**src/rtl/mem_stage_lsu_pkg.sv**
```systemverilog
// Shared encodings and helpers for the MEM-stage load/store unit:
// access sizes, LSU FSM states, pipeline NOP and store-side lane helpers.
package mem_stage_lsu_pkg;

  localparam logic [1:0] SIZE_WORD = 2'b00;
  localparam logic [1:0] SIZE_HALF = 2'b01;
  localparam logic [1:0] SIZE_BYTE = 2'b10;

  typedef enum logic [1:0] {
    ST_IDLE = 2'b00,
    ST_REQ  = 2'b01,
    ST_DONE = 2'b10
  } lsu_state_e;

  localparam logic [31:0] NOP_INSTR = 32'h0000_0013;

  function automatic logic [3:0] byte_en(input logic [1:0] size, input logic [1:0] off);
    case (size)
      SIZE_BYTE: byte_en = 4'b0001 << off;
      SIZE_HALF: byte_en = 4'b0011 << off;
      default:   byte_en = 4'b1111;
    endcase
  endfunction

  // Replicate the store operand across every lane it could occupy.
  function automatic logic [31:0] lane_data(input logic [1:0] size, input logic [31:0] data);
    case (size)
      SIZE_BYTE: lane_data = {4{data[7:0]}};
      SIZE_HALF: lane_data = {2{data[15:0]}};
      default:   lane_data = data;
    endcase
  endfunction

endpackage

```
**src/rtl/mem_stage_lsu_if.sv**
```systemverilog
// Data-memory req/ack bus between the LSU (master) and the memory (slave).
interface mem_stage_lsu_if;
  logic        dmem_req;
  logic        dmem_we;
  logic [31:0] dmem_addr;
  logic [3:0]  dmem_be;
  logic [31:0] dmem_wdata;
  logic        dmem_ack;
  logic [31:0] dmem_rdata;

  modport master (
    output dmem_req, dmem_we, dmem_addr, dmem_be, dmem_wdata,
    input  dmem_ack, dmem_rdata
  );

  modport slave (
    input  dmem_req, dmem_we, dmem_addr, dmem_be, dmem_wdata,
    output dmem_ack, dmem_rdata
  );
endinterface

```
**src/rtl/mem_stage_lsu_load_align.sv**
```systemverilog
// Load formatter: picks the addressed lane(s) of the read word and
// sign/zero-extends them to 32 bits.
module lsu_load_align
  import mem_stage_lsu_pkg::*;
(
  input  logic [31:0] rdata,
  input  logic [1:0]  offset,
  input  logic [1:0]  size,
  input  logic        sign,
  output logic [31:0] result
);

  logic [31:0] shifted_s;

  assign shifted_s = rdata >> {offset, 3'b000};

  // Lane extraction and extension by access size.
  always_comb begin
    result = rdata;
    case (size)
      SIZE_BYTE: result = {{24{sign & shifted_s[7]}}, shifted_s[7:0]};
      SIZE_HALF: result = {{16{sign & shifted_s[15]}}, shifted_s[15:0]};
      default:   result = rdata;
    endcase
  end

endmodule

```
**src/rtl/mem_stage_lsu.sv**
```systemverilog
// MEM-stage load/store unit: issues one data-memory access per memory
// instruction, stalls the upstream pipeline until it completes or times out.
module mem_stage_lsu
  import mem_stage_lsu_pkg::*;
#(
  parameter int TIMEOUT = 16,
  parameter int TO_W    = 5
) (
  input  logic                  clk,
  input  logic                  rst,
  input  logic                  mem_r,
  input  logic                  mem_w,
  input  logic [31:0]           addr,
  input  logic [31:0]           wdata,
  input  logic [1:0]            load_type,
  input  logic                  load_sign,
  mem_stage_lsu_if.master       dmem,
  output logic                  stall,
  output logic [31:0]           load_data,
  output logic                  load_valid,
  output logic                  misalign,
  output logic                  bus_err
);

  lsu_state_e       state_r;
  logic [TO_W-1:0]  cnt_r;
  logic             req_r;
  logic             we_r;
  logic [31:0]      addr_r;
  logic [3:0]       be_r;
  logic [31:0]      wdata_r;
  logic [1:0]       off_r;
  logic [1:0]       size_r;
  logic             sign_r;
  logic [31:0]      load_data_r;
  logic             load_valid_r;
  logic             bus_err_r;
  logic             access_s;
  logic             misalign_s;
  logic [31:0]      aligned_s;

  assign access_s = mem_r | mem_w;

  // Alignment check only matters while a new instruction is being evaluated.
  always_comb begin
    misalign_s = 1'b0;
    if (state_r == ST_IDLE && access_s) begin
      case (load_type)
        SIZE_HALF: misalign_s = addr[0];
        SIZE_BYTE: misalign_s = 1'b0;
        default:   misalign_s = (addr[1:0] != 2'b00);
      endcase
    end else begin
      misalign_s = 1'b0;
    end
  end

  // Upstream hold: released in DONE so the next instruction advances.
  always_comb begin
    stall = 1'b0;
    case (state_r)
      ST_IDLE: stall = access_s & ~misalign_s;
      ST_REQ:  stall = 1'b1;
      default: stall = 1'b0;
    endcase
  end

  lsu_load_align u_align (
    .rdata  (dmem.dmem_rdata),
    .offset (off_r),
    .size   (size_r),
    .sign   (sign_r),
    .result (aligned_s)
  );

  // Access FSM with all bus and result outputs registered.
  always_ff @(posedge clk or posedge rst) begin
    if (rst) begin
      state_r      <= ST_IDLE;
      cnt_r        <= '0;
      req_r        <= 1'b0;
      we_r         <= 1'b0;
      addr_r       <= 32'h0000_0000;
      be_r         <= 4'b0000;
      wdata_r      <= 32'h0000_0000;
      off_r        <= 2'b00;
      size_r       <= SIZE_WORD;
      sign_r       <= 1'b0;
      load_data_r  <= 32'h0000_0000;
      load_valid_r <= 1'b0;
      bus_err_r    <= 1'b0;
    end else begin
      case (state_r)
        ST_IDLE: begin
          load_valid_r <= 1'b0;
          bus_err_r    <= 1'b0;
          if (access_s && !misalign_s) begin
            addr_r  <= {addr[31:2], 2'b00};
            be_r    <= byte_en(load_type, addr[1:0]);
            wdata_r <= lane_data(load_type, wdata);
            we_r    <= mem_w;
            off_r   <= addr[1:0];
            size_r  <= load_type;
            sign_r  <= load_sign;
            req_r   <= 1'b1;
            cnt_r   <= '0;
            state_r <= ST_REQ;
          end
        end
        ST_REQ: begin
          if (dmem.dmem_ack) begin
            req_r <= 1'b0;
            if (!we_r) begin
              load_data_r  <= aligned_s;
              load_valid_r <= 1'b1;
            end
            state_r <= ST_DONE;
          end else if (cnt_r == TO_W'(TIMEOUT - 1)) begin
            req_r       <= 1'b0;
            bus_err_r   <= 1'b1;
            load_data_r <= 32'h0000_0000;
            state_r     <= ST_DONE;
          end else begin
            cnt_r <= cnt_r + TO_W'(1);
          end
        end
        ST_DONE: begin
          load_valid_r <= 1'b0;
          bus_err_r    <= 1'b0;
          state_r      <= ST_IDLE;
        end
        default: begin
          req_r   <= 1'b0;
          state_r <= ST_IDLE;
        end
      endcase
    end
  end

  assign dmem.dmem_req   = req_r;
  assign dmem.dmem_we    = we_r;
  assign dmem.dmem_addr  = addr_r;
  assign dmem.dmem_be    = be_r;
  assign dmem.dmem_wdata = wdata_r;
  assign load_data       = load_data_r;
  assign load_valid      = load_valid_r;
  assign bus_err         = bus_err_r;
  assign misalign        = misalign_s;

endmodule

```
**src/flat_wrapper.sv**
```systemverilog
// flat-port wrapper written by rule: the top's interface ports become plain ports
module mem_stage_lsu_flat import mem_stage_lsu_pkg::*;
#(
  parameter int TIMEOUT = 16,
  parameter int TO_W    = 5
)
  (clk, rst, mem_r, mem_w, addr, wdata, load_type, load_sign, stall, load_data, load_valid, misalign, bus_err, dmem_dmem_req, dmem_dmem_we, dmem_dmem_addr, dmem_dmem_be, dmem_dmem_wdata, dmem_dmem_ack, dmem_dmem_rdata);
  mem_stage_lsu_if dmem_i ();
  input  logic clk;
  input  logic rst;
  input  logic mem_r;
  input  logic mem_w;
  input  logic [31:0] addr;
  input  logic [31:0] wdata;
  input  logic [1:0] load_type;
  input  logic load_sign;
  output logic stall;
  output logic [31:0] load_data;
  output logic load_valid;
  output logic misalign;
  output logic bus_err;
  output wire logic [$bits(dmem_i.dmem_req)-1:0] dmem_dmem_req;
  output wire logic [$bits(dmem_i.dmem_we)-1:0] dmem_dmem_we;
  output wire logic [$bits(dmem_i.dmem_addr)-1:0] dmem_dmem_addr;
  output wire logic [$bits(dmem_i.dmem_be)-1:0] dmem_dmem_be;
  output wire logic [$bits(dmem_i.dmem_wdata)-1:0] dmem_dmem_wdata;
  input wire logic [$bits(dmem_i.dmem_ack)-1:0] dmem_dmem_ack;
  input wire logic [$bits(dmem_i.dmem_rdata)-1:0] dmem_dmem_rdata;
  assign dmem_dmem_req = dmem_i.dmem_req;
  assign dmem_dmem_we = dmem_i.dmem_we;
  assign dmem_dmem_addr = dmem_i.dmem_addr;
  assign dmem_dmem_be = dmem_i.dmem_be;
  assign dmem_dmem_wdata = dmem_i.dmem_wdata;
  assign dmem_i.dmem_ack = dmem_dmem_ack;
  assign dmem_i.dmem_rdata = dmem_dmem_rdata;
  mem_stage_lsu #(.TIMEOUT(TIMEOUT), .TO_W(TO_W)) u_core (.clk(clk), .rst(rst), .mem_r(mem_r), .mem_w(mem_w), .addr(addr), .wdata(wdata), .load_type(load_type), .load_sign(load_sign), .dmem(dmem_i), .stall(stall), .load_data(load_data), .load_valid(load_valid), .misalign(misalign), .bus_err(bus_err));
endmodule
```
**config.mk**
```make
export PLATFORM = asap7
export DESIGN_NAME = mem_stage_lsu_flat
export DESIGN_NICKNAME = d
export VERILOG_FILES = /design/src/rtl/mem_stage_lsu_pkg.sv /design/src/rtl/mem_stage_lsu_if.sv /design/src/rtl/mem_stage_lsu_load_align.sv /design/src/rtl/mem_stage_lsu.sv /design/src/flat_wrapper.sv
export SDC_FILE = /design/constraint.sdc
export NUM_CORES = 1
export LEC_CHECK = 0
export BUFFER_PORTS_ARGS = -buffer_cell BUFx2_ASAP7_75t_R
export CORE_MARGIN = 1
export CORE_UTILIZATION = 55
export CORNER = WC
export CTS_CLUSTER_DIAMETER = 50
export CTS_CLUSTER_SIZE = 10
export DETAILED_ROUTE_END_ITERATION = 12
export PLACE_DENSITY = 0.83
export SLEW_MARGIN = 20
export SYNTH_ARGS = -nofsm -noshare
export SYNTH_HDL_FRONTEND = slang
export SYNTH_SLANG_ARGS = --single-unit
```
**constraint.sdc**
```tcl
# times in ps, capacitances in fF
create_clock -name clk -period 1955 [get_ports clk]
set_input_delay 391 -clock clk [delete_from_list [all_inputs] [get_ports clk]]
set_output_delay 391 -clock clk [all_outputs]
set_load 3 [all_outputs]
```
Word-level counts from Yosys, hierarchy flattened
Index checks and enable logic that the tools add are counted.
- RAM bits: 0
- latch bits: 0
- word-level logic and storage cells: 81
- bits of input ports: 104
- bits in registers: 114
- memories: 0
- ROM bits: 0
- output and inout bits: 106
- div/mod/pow operators: 0
- bitwise logic cells: 6
- magnitude comparators: 0
- reduce and logical (&&, ||, !) cells: 16
- shifts and indexed selects: 3
- $mul: 0
- add/sub/neg operators: 1
- eq/ne operators: 15
- mux-type cells: 27
- operator list (cell ; count):
    $pmux 32 s2 ; 2
    $mux 32 ; 3
    $shr 32x5->16 ; 1
    $mux 5 ; 3
    $ne 2x2->1 const B ; 6
    $reduce_and 3->1 ; 4
    $pmux 5 s2 ; 1
    $mux 1 ; 8
    $pmux 1 s2 ; 4
    $pmux 4 s2 ; 1
    $reduce_bool 2->1 ; 4
    $eq 2x1->1 const B ; 3
    $eq 2x2->1 const B ; 3
    $mux 2 ; 3
    $add 5x1->5 const B ; 1
    $eq 5x4->1 const B ; 1
    $pmux 2 s2 ; 1
    $reduce_and 2->1 ; 2
    $reduce_and 4->1 ; 1
    $shl 1x2->4 const A ; 1
    $shl 2x2->4 const A ; 1
    $and 1x1->1 ; 3
    $ne 3x2->1 const B ; 1
    $pmux 1 s3 ; 1
    7 further kinds ; 9

Depth between registers and ports, before layout
Gate-level depths: netlist of the first run.
- word-level depth: 7
- depth in mapped cells: 8
- depth with buffers taken out: 5

Hierarchy
A second synthesis of the first run with hierarchy kept.
- cell total of the unflattened synthesis: 753
- area total of the unflattened synthesis: 100.485 µm²
- by module, submodules not included (module ; cells an instance ; instances ; area an instance (µm²) ; sequential area each (µm²)):
    mem_stage_lsu ; 587 ; 1 ; 82.435 ; 43.215
    lsu_load_align ; 166 ; 1 ; 18.050 ; 0.000

Least setup slack after synthesis of the first run
Ideal clock, no wire load.
- path type: input port to output port
- start: input load_type[1]
- end: output stall
- path slack: 896.5 ps
- required time: 1564.0 ps
- path buffers: 3
- arrival time: 667.5 ps
- cell stages on the path: 7
- cells stage by stage: BUFx4f > INVx2 > AND2x2 > AO221x1 > BUFx3 > BUFx3 > OAI21x1
- longest elaborated chain between the ends: 6
- elaborated cells on any way between the ends: 7
- classes of those cells: eq/ne (2); mux (3); bitwise (2)
- RTL lines (element ; line ; source):
    from (decl) ; flat_wrapper.sv:15 ; input logic [1:0] load_type;
    $eq 2x2->1 / $eq 2x1->1 (equally long branches) ; mem_stage_lsu.sv:48 ; case (load_type)
    $pmux 1 s2 (*) ; mem_stage_lsu.sv:48 ;
    $mux 1 (*) ; mem_stage_lsu.sv:47 ; if (state_r == ST_IDLE && access_s) begin
    $not 1->1 (*) ; mem_stage_lsu.sv:62 ; ST_IDLE: stall = access_s & ~misalign_s;
    $and 1x1->1 (*) ; mem_stage_lsu.sv:62 ;
    $pmux 1 s2 (*) ; mem_stage_lsu.sv:61 ; case (state_r)
    to (decl) ; flat_wrapper.sv:17 ; output logic stall;
Every way passes the cells marked *; elsewhere a longest branch is shown, timed or not.

Worst setup path after layout of the first run
- start: input load_type[0]
- end: output stall
The elaborated chain is that of the path after synthesis.

==> results of run 1 <==
[cells in the final DEF, fill, tap and decap left out, types with 13 or more instances in the layout]
cell                     instances
BUFx2_ASAP7_75t_R              211
INVx1_ASAP7_75t_R              127
DFFASRHQNx1_ASAP7_75t_R        114
TIEHIx1_ASAP7_75t_R            114
NAND2x1_ASAP7_75t_R             87
OA21x2_ASAP7_75t_R              77
AO21x1_ASAP7_75t_R              46
AND2x2_ASAP7_75t_R              27
AO222x2_ASAP7_75t_R             24
OR2x2_ASAP7_75t_R               20
BUFx10_ASAP7_75t_R              18
AND3x1_ASAP7_75t_R              16
OA211x2_ASAP7_75t_R             14
OAI21x1_ASAP7_75t_R             13
[power breakdown]
part           switching (uW)  internal, uW
registers                18.2          91.5
clock network            24.3          35.6
logic                    87.9          81.6
total                     130           209
[layer usage]
| metal | wire length [um] | track usage [%] | part of all wire [%] | vias to the layer above |
|---|---|---|---|---|
| M6 | 0 | 0 | 0 | 0 |
| M4 | 281 | 4.85 | 13 | 131 |
| M2 | 720 | 25.4 | 33 | 3897 |
| M5 | 104 | 3.91 | 4.8 | 0 |
| M7 | 0 | 0 | 0 | - |
| M3 | 1070 | 23.0 | 49 | 570 |
| M1 | - | - | - | 2732 |
[worst max path at each step]
stage,from,endpoint,slack (ps),depth (start not counted)
floorplan,load_type[1],stall,897,7
global route,load_type[0],stall,757,5
CTS,load_type[0],stall,777,5
global placement,load_type[0],stall,783,5
detailed placement,load_type[0],stall,778,5
finish,load_type[0],stall,773,5
[registers in the layout (all words and copies together) (netlist names)]
register / cells
u_core.dmem.dmem_wdata: 32
u_core.load_data: 32
u_core.dmem.dmem_addr: 30
u_core.cnt_r: 5
u_core.dmem.dmem_be: 4
u_core.off_r: 2
u_core.size_r: 2
u_core.state_r: 2
u_core.bus_err: 1
u_core.dmem.dmem_req: 1
u_core.dmem.dmem_we: 1
u_core.load_valid: 1
u_core.sign_r: 1
[metrics by stage]
step	total power, uW	instances	area, um^2
finish	340	1084	118
global route	352	1084	118
CTS	341	1082	118
detailed placement	280	1050	113
global placement	279	1050	113
floorplan	242	789	98.0
[final cells by class]
| cell class | count | area (um^2) | area share, % |
|---|---|---|---|
| Tie cell | 116 | 5.07 | 4.29 |
| Inverter | 129 | 5.70 | 4.82 |
| Timing Repair Buffer | 213 | 16.1 | 13.6 |
| Clock inverter | 10 | 0.904 | 0.764 |
| Sequential cell | 114 | 43.2 | 36.5 |
| Clock buffer | 22 | 4.10 | 3.46 |
| Tap cell | 94 | 2.74 | 2.32 |
| Multi-Input combinational cell | 386 | 40.5 | 34.2 |
[cell families (layout without fill, tap and decap cells)]
kind of cell | count (synthesis) | count (layout)
simple gates | 170 | 170
buf+inv | 173 | 374
other cells | 2 | 116
flops | 114 | 114
xor+xnor | 3 | 3
compound gates | 213 | 213
[worst max-delay path: cells and delay by family]
family	cells	cell delay, ps
XOR/XNOR	1	92
AO/OA/AOI/OAI	2	178
buffers and inverters	2	120
==> results.rst, run 1 <==
.. list-table::
   :header-rows: 1

   * - Metric
     - Value
   * - Maximum number of pins on one net before global-route repair
     - 82
   * - Period Utilization, post-route
     - 60.5%
   * - Slowest-stage cell, CP
     - AO221x2_ASAP7_75t_R
   * - Crit-path max cell delay
     - 140 ps
   * - Class of the worst hold path
     - reg2reg
   * - CTS tree
     - done
   * - DR vias
     - 7330
   * - I/O Buffers
     - 207
   * - Flip-flop cell with the highest count after synthesis
     - DFFASRHQNx1_ASAP7_75t_R
   * - Number of library cell types mapped by synthesis
     - 33
   * - Utilization of the core after routing
     - 72.0%
   * - Deepest level of the CTS H-tree
     - 4
   * - Pwr Density
     - 2870 nW/um^2
   * - Number of violations of the max-capacitance limit
     - 0
   * - X dimension of the die
     - 15.0 um
   * - Area share of xor/xnor cells in the synthesized design
     - 0.517%
   * - Crit path kind
     - in2out
   * - Compound-Gate Fraction of Synth Area
     - 26.7%
   * - Worst Setup Slack, final
     - 773 ps
   * - Reg-to-reg critical path endpoint
     - u_core.cnt_r[3]$_DFFE_PP0P_
   * - RR Startpoint
     - u_core.state_r[0]$_DFFE_PP0P_
   * - Critical path endpoint category
     - output port
   * - Transition at the pin with the smallest max-transition slack
     - 245 ps
   * - Number of clock sinks
     - 114
   * - Number of max-slew violations in the final report
     - 0
   * - Detailed-route vias per instance
     - 6.76
   * - Die height
     - 15.0 um
   * - Overall routing resource usage
     - 11.6%
   * - Crit path arrival time
     - 791 ps
   * - Top cell type by total area after synthesis
     - DFFASRHQNx1_ASAP7_75t_R
   * - Cell with the most instances on the worst path
     - BUFx2_ASAP7_75t_R
   * - Async SR Flop Fraction
     - 100%
   * - Worst-Skew Late Latency
     - 121 ps
   * - Cell with the most instances after synthesis
     - INVx1_ASAP7_75t_R
   * - Final hold slack
     - 81.5 ps
   * - Leading post-synthesis cells by instance count
     - 128 x INVx1_ASAP7_75t_R, 114 x DFFASRHQNx1_ASAP7_75t_R, 87 x NAND2x1_ASAP7_75t_R
   * - Drc violations
     - 0
   * - Synthesized area
     - 93.0 um^2
   * - Number of ports placed on the die boundary
     - 210
   * - Drt first-iter violations
     - 295
   * - First-pass GRT wire length
     - 3360 um
   * - Post-route ant nets
     - 0
   * - Final wirelength
     - 2170 um
   * - Number of filler cells placed in the layout
     - 899
   * - Critical Path Source Type
     - input pin
   * - Setup repair after global routing missed its margin
     - no
   * - Final critical-path required period
     - 1182 ps
   * - Worst-case clock skew
     - 7.85 ps
   * - Worst-path clk slew
     - 21 ps
   * - Share of post-route cells with drive strength above 1
     - 41.9%
   * - Total iterations of the first detailed-routing run
     - 4
   * - Relative slew slack
     - 23.5%
   * - Main combinational cell family by area after synthesis
     - compound AO/OA/AOI/OAI gates
   * - Routed WL per cell
     - 2.00 um
   * - Number of flip-flops and latches in the synthesized netlist
     - 114
   * - Post-CTS Hold Buffers
     - 0
   * - Die Area
     - 225 um^2
   * - Reg-to-reg setup timing slack
     - 1287 ps
   * - Cells traversed along the worst timing path
     - BUFx2 -> XNOR2x2 -> AO221x2 -> OAI21x1 -> BUFx2
   * - Syn Area/Cell
     - 0.138 um^2
   * - Share of the synthesized area in the top cell type
     - 46.5%
   * - Core footprint
     - 164 um^2
   * - Dpl ws
     - 778 ps
   * - Required arrival time at the worst endpoint
     - 1564 ps
   * - Root buffer cell
     - BUFx4_ASAP7_75t_R
   * - Final Net Count
     - 1081
   * - Number of cells traversed by the worst register-to-register path
     - 6
   * - Clock buffer count from CTS
     - 17
   * - Static Leak
     - 1.08 uW
   * - Warning count from the yosys run
     - 1
   * - Setup fix buffers added after clock tree synthesis
     - 0
   * - Number of global-route vias before repair
     - 6556
   * - Adder and majority cell fraction of the synthesized area
     - 0%
   * - Setup TNS
     - 0 ps
   * - Cts repair resizes
     - 0
   * - Weighted congestion reported at the end of routability-driven placement
     - 0.583
   * - CP max FO
     - 31
   * - Simple logic cell fraction of the synthesized area
     - 16.3%
   * - HP Start
     - u_core.cnt_r[4]$_DFFE_PP0P_
   * - Remaining Overflow, GRT
     - 0
   * - Area contributors post-synth
     - DFFASRHQNx1_ASAP7_75t_R 46%, OA21x2_ASAP7_75t_R 8.4%, NAND2x1_ASAP7_75t_R 8.2%
   * - Endpoint of the worst hold path
     - u_core.cnt_r[4]$_DFFE_PP0P_
   * - Maximum clock rate
     - 0.846 GHz
   * - Total count of hold-check failures in the final report
     - 0
   * - Signed area change from the synthesized netlist to the final layout
     - 27.3%
   * - Detailed placement HPWL
     - 1640 um
   * - Sequential cell area fraction in the yosys report
     - 46.5%
   * - Antenna diode count
     - 0
   * - Status
     - finished, final reports clean
   * - WHS Path Cells
     - 1
   * - Setup Viol. Count Final
     - 0
   * - Number of instances in the synthesized netlist
     - 675
   * - Placement row count
     - 47
   * - Clock Tree Buf Depth
     - 2
   * - Effective utilization at floorplan
     - 56.6%
   * - Worst supply voltage drop on vdd
     - 0.896 mV
Power figures use the tool's default switching activity.
==> run 2: changes to the inputs <==
- ABC_AREA: unset -> 1
- CORE_UTILIZATION: 55 -> 49
- PLACE_DENSITY: 0.83 -> 0.78
- clock period: 1955 -> 1060 ps (I/O delays scaled with it)
==> results.rst, run 2 <==
.. list-table::
   :header-rows: 1

   * - Metric
     - Value
   * - Status
     - finished, final reports clean
   * - Class of the worst hold path
     - reg2reg
   * - Number of cells traversed by the worst register-to-register path
     - 8 (+2)
   * - Number of ports placed on the die boundary
     - 210 (unchanged)
   * - Reg-to-reg setup timing slack
     - 436 ps (-851 ps)
   * - Reg-to-reg critical path endpoint
     - u_core.load_data[31]$_DFFE_PP0P_
   * - Area used by sequential logic in the layout
     - 43.2 um^2 (unchanged)
   * - Number of filler cells placed in the layout
     - 1107 (+23%)
   * - Root buffer cell
     - BUFx4_ASAP7_75t_R
   * - Most common library cell in the layout ignoring fill and taps
     - BUFx2_ASAP7_75t_R
   * - Signed area change from the synthesized netlist to the final layout
     - 25.7%
   * - Combined area of the multi-input logic cells
     - 45.6 um^2 (+12%)
   * - Clock Tree Buf Depth
     - 2 (unchanged)
   * - Cts repair resizes
     - 0 (unchanged)
   * - Number of instances in the synthesized netlist
     - 764 (+13%)
   * - Number of max-slew violations in the final report
     - 0 (unchanged)
   * - Transition at the pin with the smallest max-transition slack
     - 245 ps (+0.666 ps)
   * - Compound-Gate Fraction of Synth Area
     - 29.1% (+2.3 points)
   * - Drc violations
     - 0 (unchanged)
   * - Routed WL per cell
     - 1.88 um (-6.0%)
   * - Number of flip-flops and latches in the synthesized netlist
     - 114 (unchanged)
   * - Required arrival time at the worst endpoint
     - 848 ps (-716 ps)
   * - Drt first-iter violations
     - 197 (-33%)
   * - Detailed placement HPWL
     - 1720 um (+4.9%)
   * - Die height
     - 16.3 um (+8.4%)
   * - M4 wire len
     - 324 um (+15%)
   * - Design internal power
     - 369 uW (+77%)
   * - Beginning of the critical path
     - load_type[0]
   * - CP max FO
     - 14 (-55%)
   * - Total iterations of the first detailed-routing run
     - 3 (-1)
   * - Number of clock sinks
     - 114 (unchanged)
   * - Async SR Flop Fraction
     - 100% (unchanged)
   * - Leading post-synthesis cells by instance count
     - 147 x INVx1_ASAP7_75t_R, 114 x DFFASRHQNx1_ASAP7_75t_R, 104 x OAI21x1_ASAP7_75t_R
   * - M3 WL post-DR
     - 1030 um (-3.2%)
   * - M2 Routed Length
     - 776 um (+7.8%)
   * - Pwr Density
     - 5240 nW/um^2 (+82%)
   * - Sequential cell area fraction in the yosys report
     - 43.3% (-3.2 points)
   * - Critical path endpoint category
     - output port
   * - Maximum clock rate
     - 1.20 GHz
   * - CTS tree
     - done
   * - Setup TNS
     - 0 ps (unchanged)
   * - Weighted congestion reported at the end of routability-driven placement
     - 0.575 (-1.4%)
   * - Clock buffer count from CTS
     - 17 (unchanged)
   * - Net switching power figure
     - 287 uW (+120%)
   * - Relative contribution of sequential cells to total power
     - 28.5% (-3.8 points)
   * - Cell with the most instances after synthesis
     - INVx1_ASAP7_75t_R
   * - Inst Count DP
     - 1154 (+9.9%)
   * - Overall routing resource usage
     - 10.4% (-1.2 points)
   * - Number of global-route vias before repair
     - 7187 (+9.6%)
   * - Critical Path Source Type
     - input pin
   * - Highest-count cells in the layout ignoring fill and taps
     - 215 x BUFx2_ASAP7_75t_R, 145 x INVx1_ASAP7_75t_R, 114 x DFFASRHQNx1_ASAP7_75t_R, 114 x TIEHIx1_ASAP7_75t_R, 104 x OAI21x1_ASAP7_75t_R
   * - Post-route ant nets
     - 0 (unchanged)
   * - Crit path arrival time
     - 622 ps (-169 ps)
   * - Flip-flop cell with the highest count after synthesis
     - DFFASRHQNx1_ASAP7_75t_R
   * - Static Leak
     - 1.18 uW (+9.2%)
   * - Slowest-stage cell, CP
     - NOR2x1_ASAP7_75t_R
   * - Die Area
     - 265 um^2 (+18%)
   * - Simple logic cell fraction of the synthesized area
     - 16.1% (-0.19 points)
   * - Area contributors post-synth
     - DFFASRHQNx1_ASAP7_75t_R 43%, OAI21x1_ASAP7_75t_R 12%, NOR2x1_ASAP7_75t_R 7.8%
   * - Setup fix buffers added after clock tree synthesis
     - 0 (unchanged)
   * - Non-Filler Instances
     - 1190 (+9.8%)
   * - Number of violations of the max-capacitance limit
     - 0 (unchanged)
   * - Setup Viol. Count Final
     - 0 (unchanged)
   * - Detailed-route vias per instance
     - 6.37 (-5.8%)
   * - Utilization of the core after routing
     - 62.9% (-9.1 points)
   * - Deepest level of the CTS H-tree
     - 4 (unchanged)
   * - Total count of hold-check failures in the final report
     - 0 (unchanged)
   * - Warning count from the yosys run
     - 1 (unchanged)
   * - Setup repair after global routing missed its margin
     - no
   * - Placement row count
     - 52 (+11%)
   * - Post-CTS Hold Buffers
     - 0 (unchanged)
   * - Synthesized area
     - 99.8 um^2 (+7.3%)
   * - Combinational cell fraction of total power
     - 54.2% (+4.2 points)
   * - Cells traversed along the worst timing path
     - BUFx2 -> INVx2 -> NOR2x2 -> NAND2x1 -> OAI21x1 -> NOR2x1 -> INVx2 -> NAND2x1 -> BUFx2
   * - Final Net Count
     - 1177 (+8.9%)
   * - Worst-case clock skew
     - 8.48 ps (+0.632 ps)
   * - Final wirelength
     - 2240 um (+3.2%)
   * - Adder and majority cell fraction of the synthesized area
     - 0% (unchanged)
   * - Core footprint
     - 199 um^2 (+21%)
   * - Period Utilization, post-route
     - 78.7%
   * - Crit-path max cell delay
     - 102 ps (-37 ps)
   * - X dimension of the die
     - 16.3 um (+8.4%)
   * - Final critical-path required period
     - 834 ps
   * - Share of the synthesized area in the top cell type
     - 43.3% (-3.2 points)
   * - Top cell type by total area after synthesis
     - DFFASRHQNx1_ASAP7_75t_R
   * - Worst supply voltage drop on vdd
     - 1.56 mV (+75%)
   * - Worst-Skew Late Latency
     - 123 ps (about the same)
   * - Effective utilization at floorplan
     - 50.0% (-6.5 points)
   * - Remaining Overflow, GRT
     - 0 (unchanged)
   * - RR Startpoint
     - u_core.off_r[0]$_DFFE_PP0P_
   * - Net Sw Frac
     - 43.7% (+5.4 points)
   * - Relative slew slack
     - 23.3% (-0.21 points)
   * - Worst-path clk slew
     - 22 ps (about the same)
   * - End point of the critical path
     - stall
   * - DR vias
     - 7582 (+3.4%)
   * - Crit path kind
     - in2out
   * - Main combinational cell family by area after synthesis
     - compound AO/OA/AOI/OAI gates
   * - Area share of xor/xnor cells in the synthesized design
     - 0.482% (-0.035 points)
   * - I/O Buffers
     - 207 (unchanged)
   * - Antenna diode count
     - 0 (unchanged)
   * - Share of post-route cells with drive strength above 1
     - 30.9% (-11 points)
   * - Clock share of power
     - 17.3% (-0.4 points)
   * - Number of library cell types mapped by synthesis
     - 27 (-18%)
   * - First-pass GRT wire length
     - 3540 um (+5.3%)
   * - Maximum number of pins on one net before global-route repair
     - 72 (-12%)
   * - Syn Area/Cell
     - 0.131 um^2 (-5.2%)
-- run 2: cell types whose count changed after synthesis, sizes merged, moves of 33 or more --
cell / delta
NAND2: -46
AO21: +33
AOI21: +36
NOR2: +84
OAI21: +91
OA21: -33
-- run 2: power by group through the flow --
stage          logic (uW)  clock network [uW]  registers (uW)
5_1_grt               375                 118             190
4_1_cts               355                 114             189
2_1_floorplan         293                   0             185
3_5_place_dp          354                   0             191
6_report              356                 113             187
3_3_place_gp          351                   0             190
-- run 2: critical path: cells and delay by family --
kind / cells / cell delay (ps)
buf+inv: 4 / 161
simple gates: 4 / 216
compound gates: 1 / 28
-- run 2: logic make-up (layout without fill, tap and decap cells) --
kind of cell	Yosys count	count (layout)
AO/OA/AOI/OAI	271	271
buffers and inverters	196	404
AND/OR/NAND/NOR	178	178
flip-flops	114	114
XOR/XNOR	3	3
other	2	116
-- run 2: metal layers --
metal | part of all wire, % | track usage, %
M7 | 0 | 0
M6 | 0 | 0
M5 | 4.8 | 3.45
M4 | 14 | 6.04
M3 | 46 | 19.6
M2 | 35 | 22.4
-- run 2: worst min path at each step --
stage	start	to	slack (ps)	cells after the start
2_1_floorplan	u_core.load_data[14]$_DFFE_PP0P_	u_core.load_data[14]$_DFFE_PP0P_	79	1
3_5_place_dp	u_core.load_data[14]$_DFFE_PP0P_	u_core.load_data[14]$_DFFE_PP0P_	85	1
6_report	u_core.load_data[14]$_DFFE_PP0P_	u_core.load_data[14]$_DFFE_PP0P_	84	1
5_1_grt	u_core.load_data[14]$_DFFE_PP0P_	u_core.load_data[14]$_DFFE_PP0P_	88	1
4_1_cts	u_core.load_data[14]$_DFFE_PP0P_	u_core.load_data[14]$_DFFE_PP0P_	85	1
3_3_place_gp	u_core.load_data[14]$_DFFE_PP0P_	u_core.load_data[14]$_DFFE_PP0P_	83	1
-- run 2: per-stage QoR --
step,instance area [um^2],hold slack (ps),total power [uW],setup WS (ps)
3_5_place_dp,120,85.0,545,229
6_report,125,84.2,657,226
4_1_cts,125,84.9,658,229
2_1_floorplan,105,79.1,478,310
5_1_grt,125,87.7,683,209
3_3_place_gp,120,82.6,541,241
-- run 2: area by class of cell --
class / count / area share, %
timing repair buffer: 221 / 13.3
tie: 116 / 4.05
multi-input combinational: 452 / 36.3
tap: 104 / 2.42
sequential: 114 / 34.5
clock buffer: 22 / 3.37
clock inverter: 10 / 0.698
inverter: 151 / 5.38
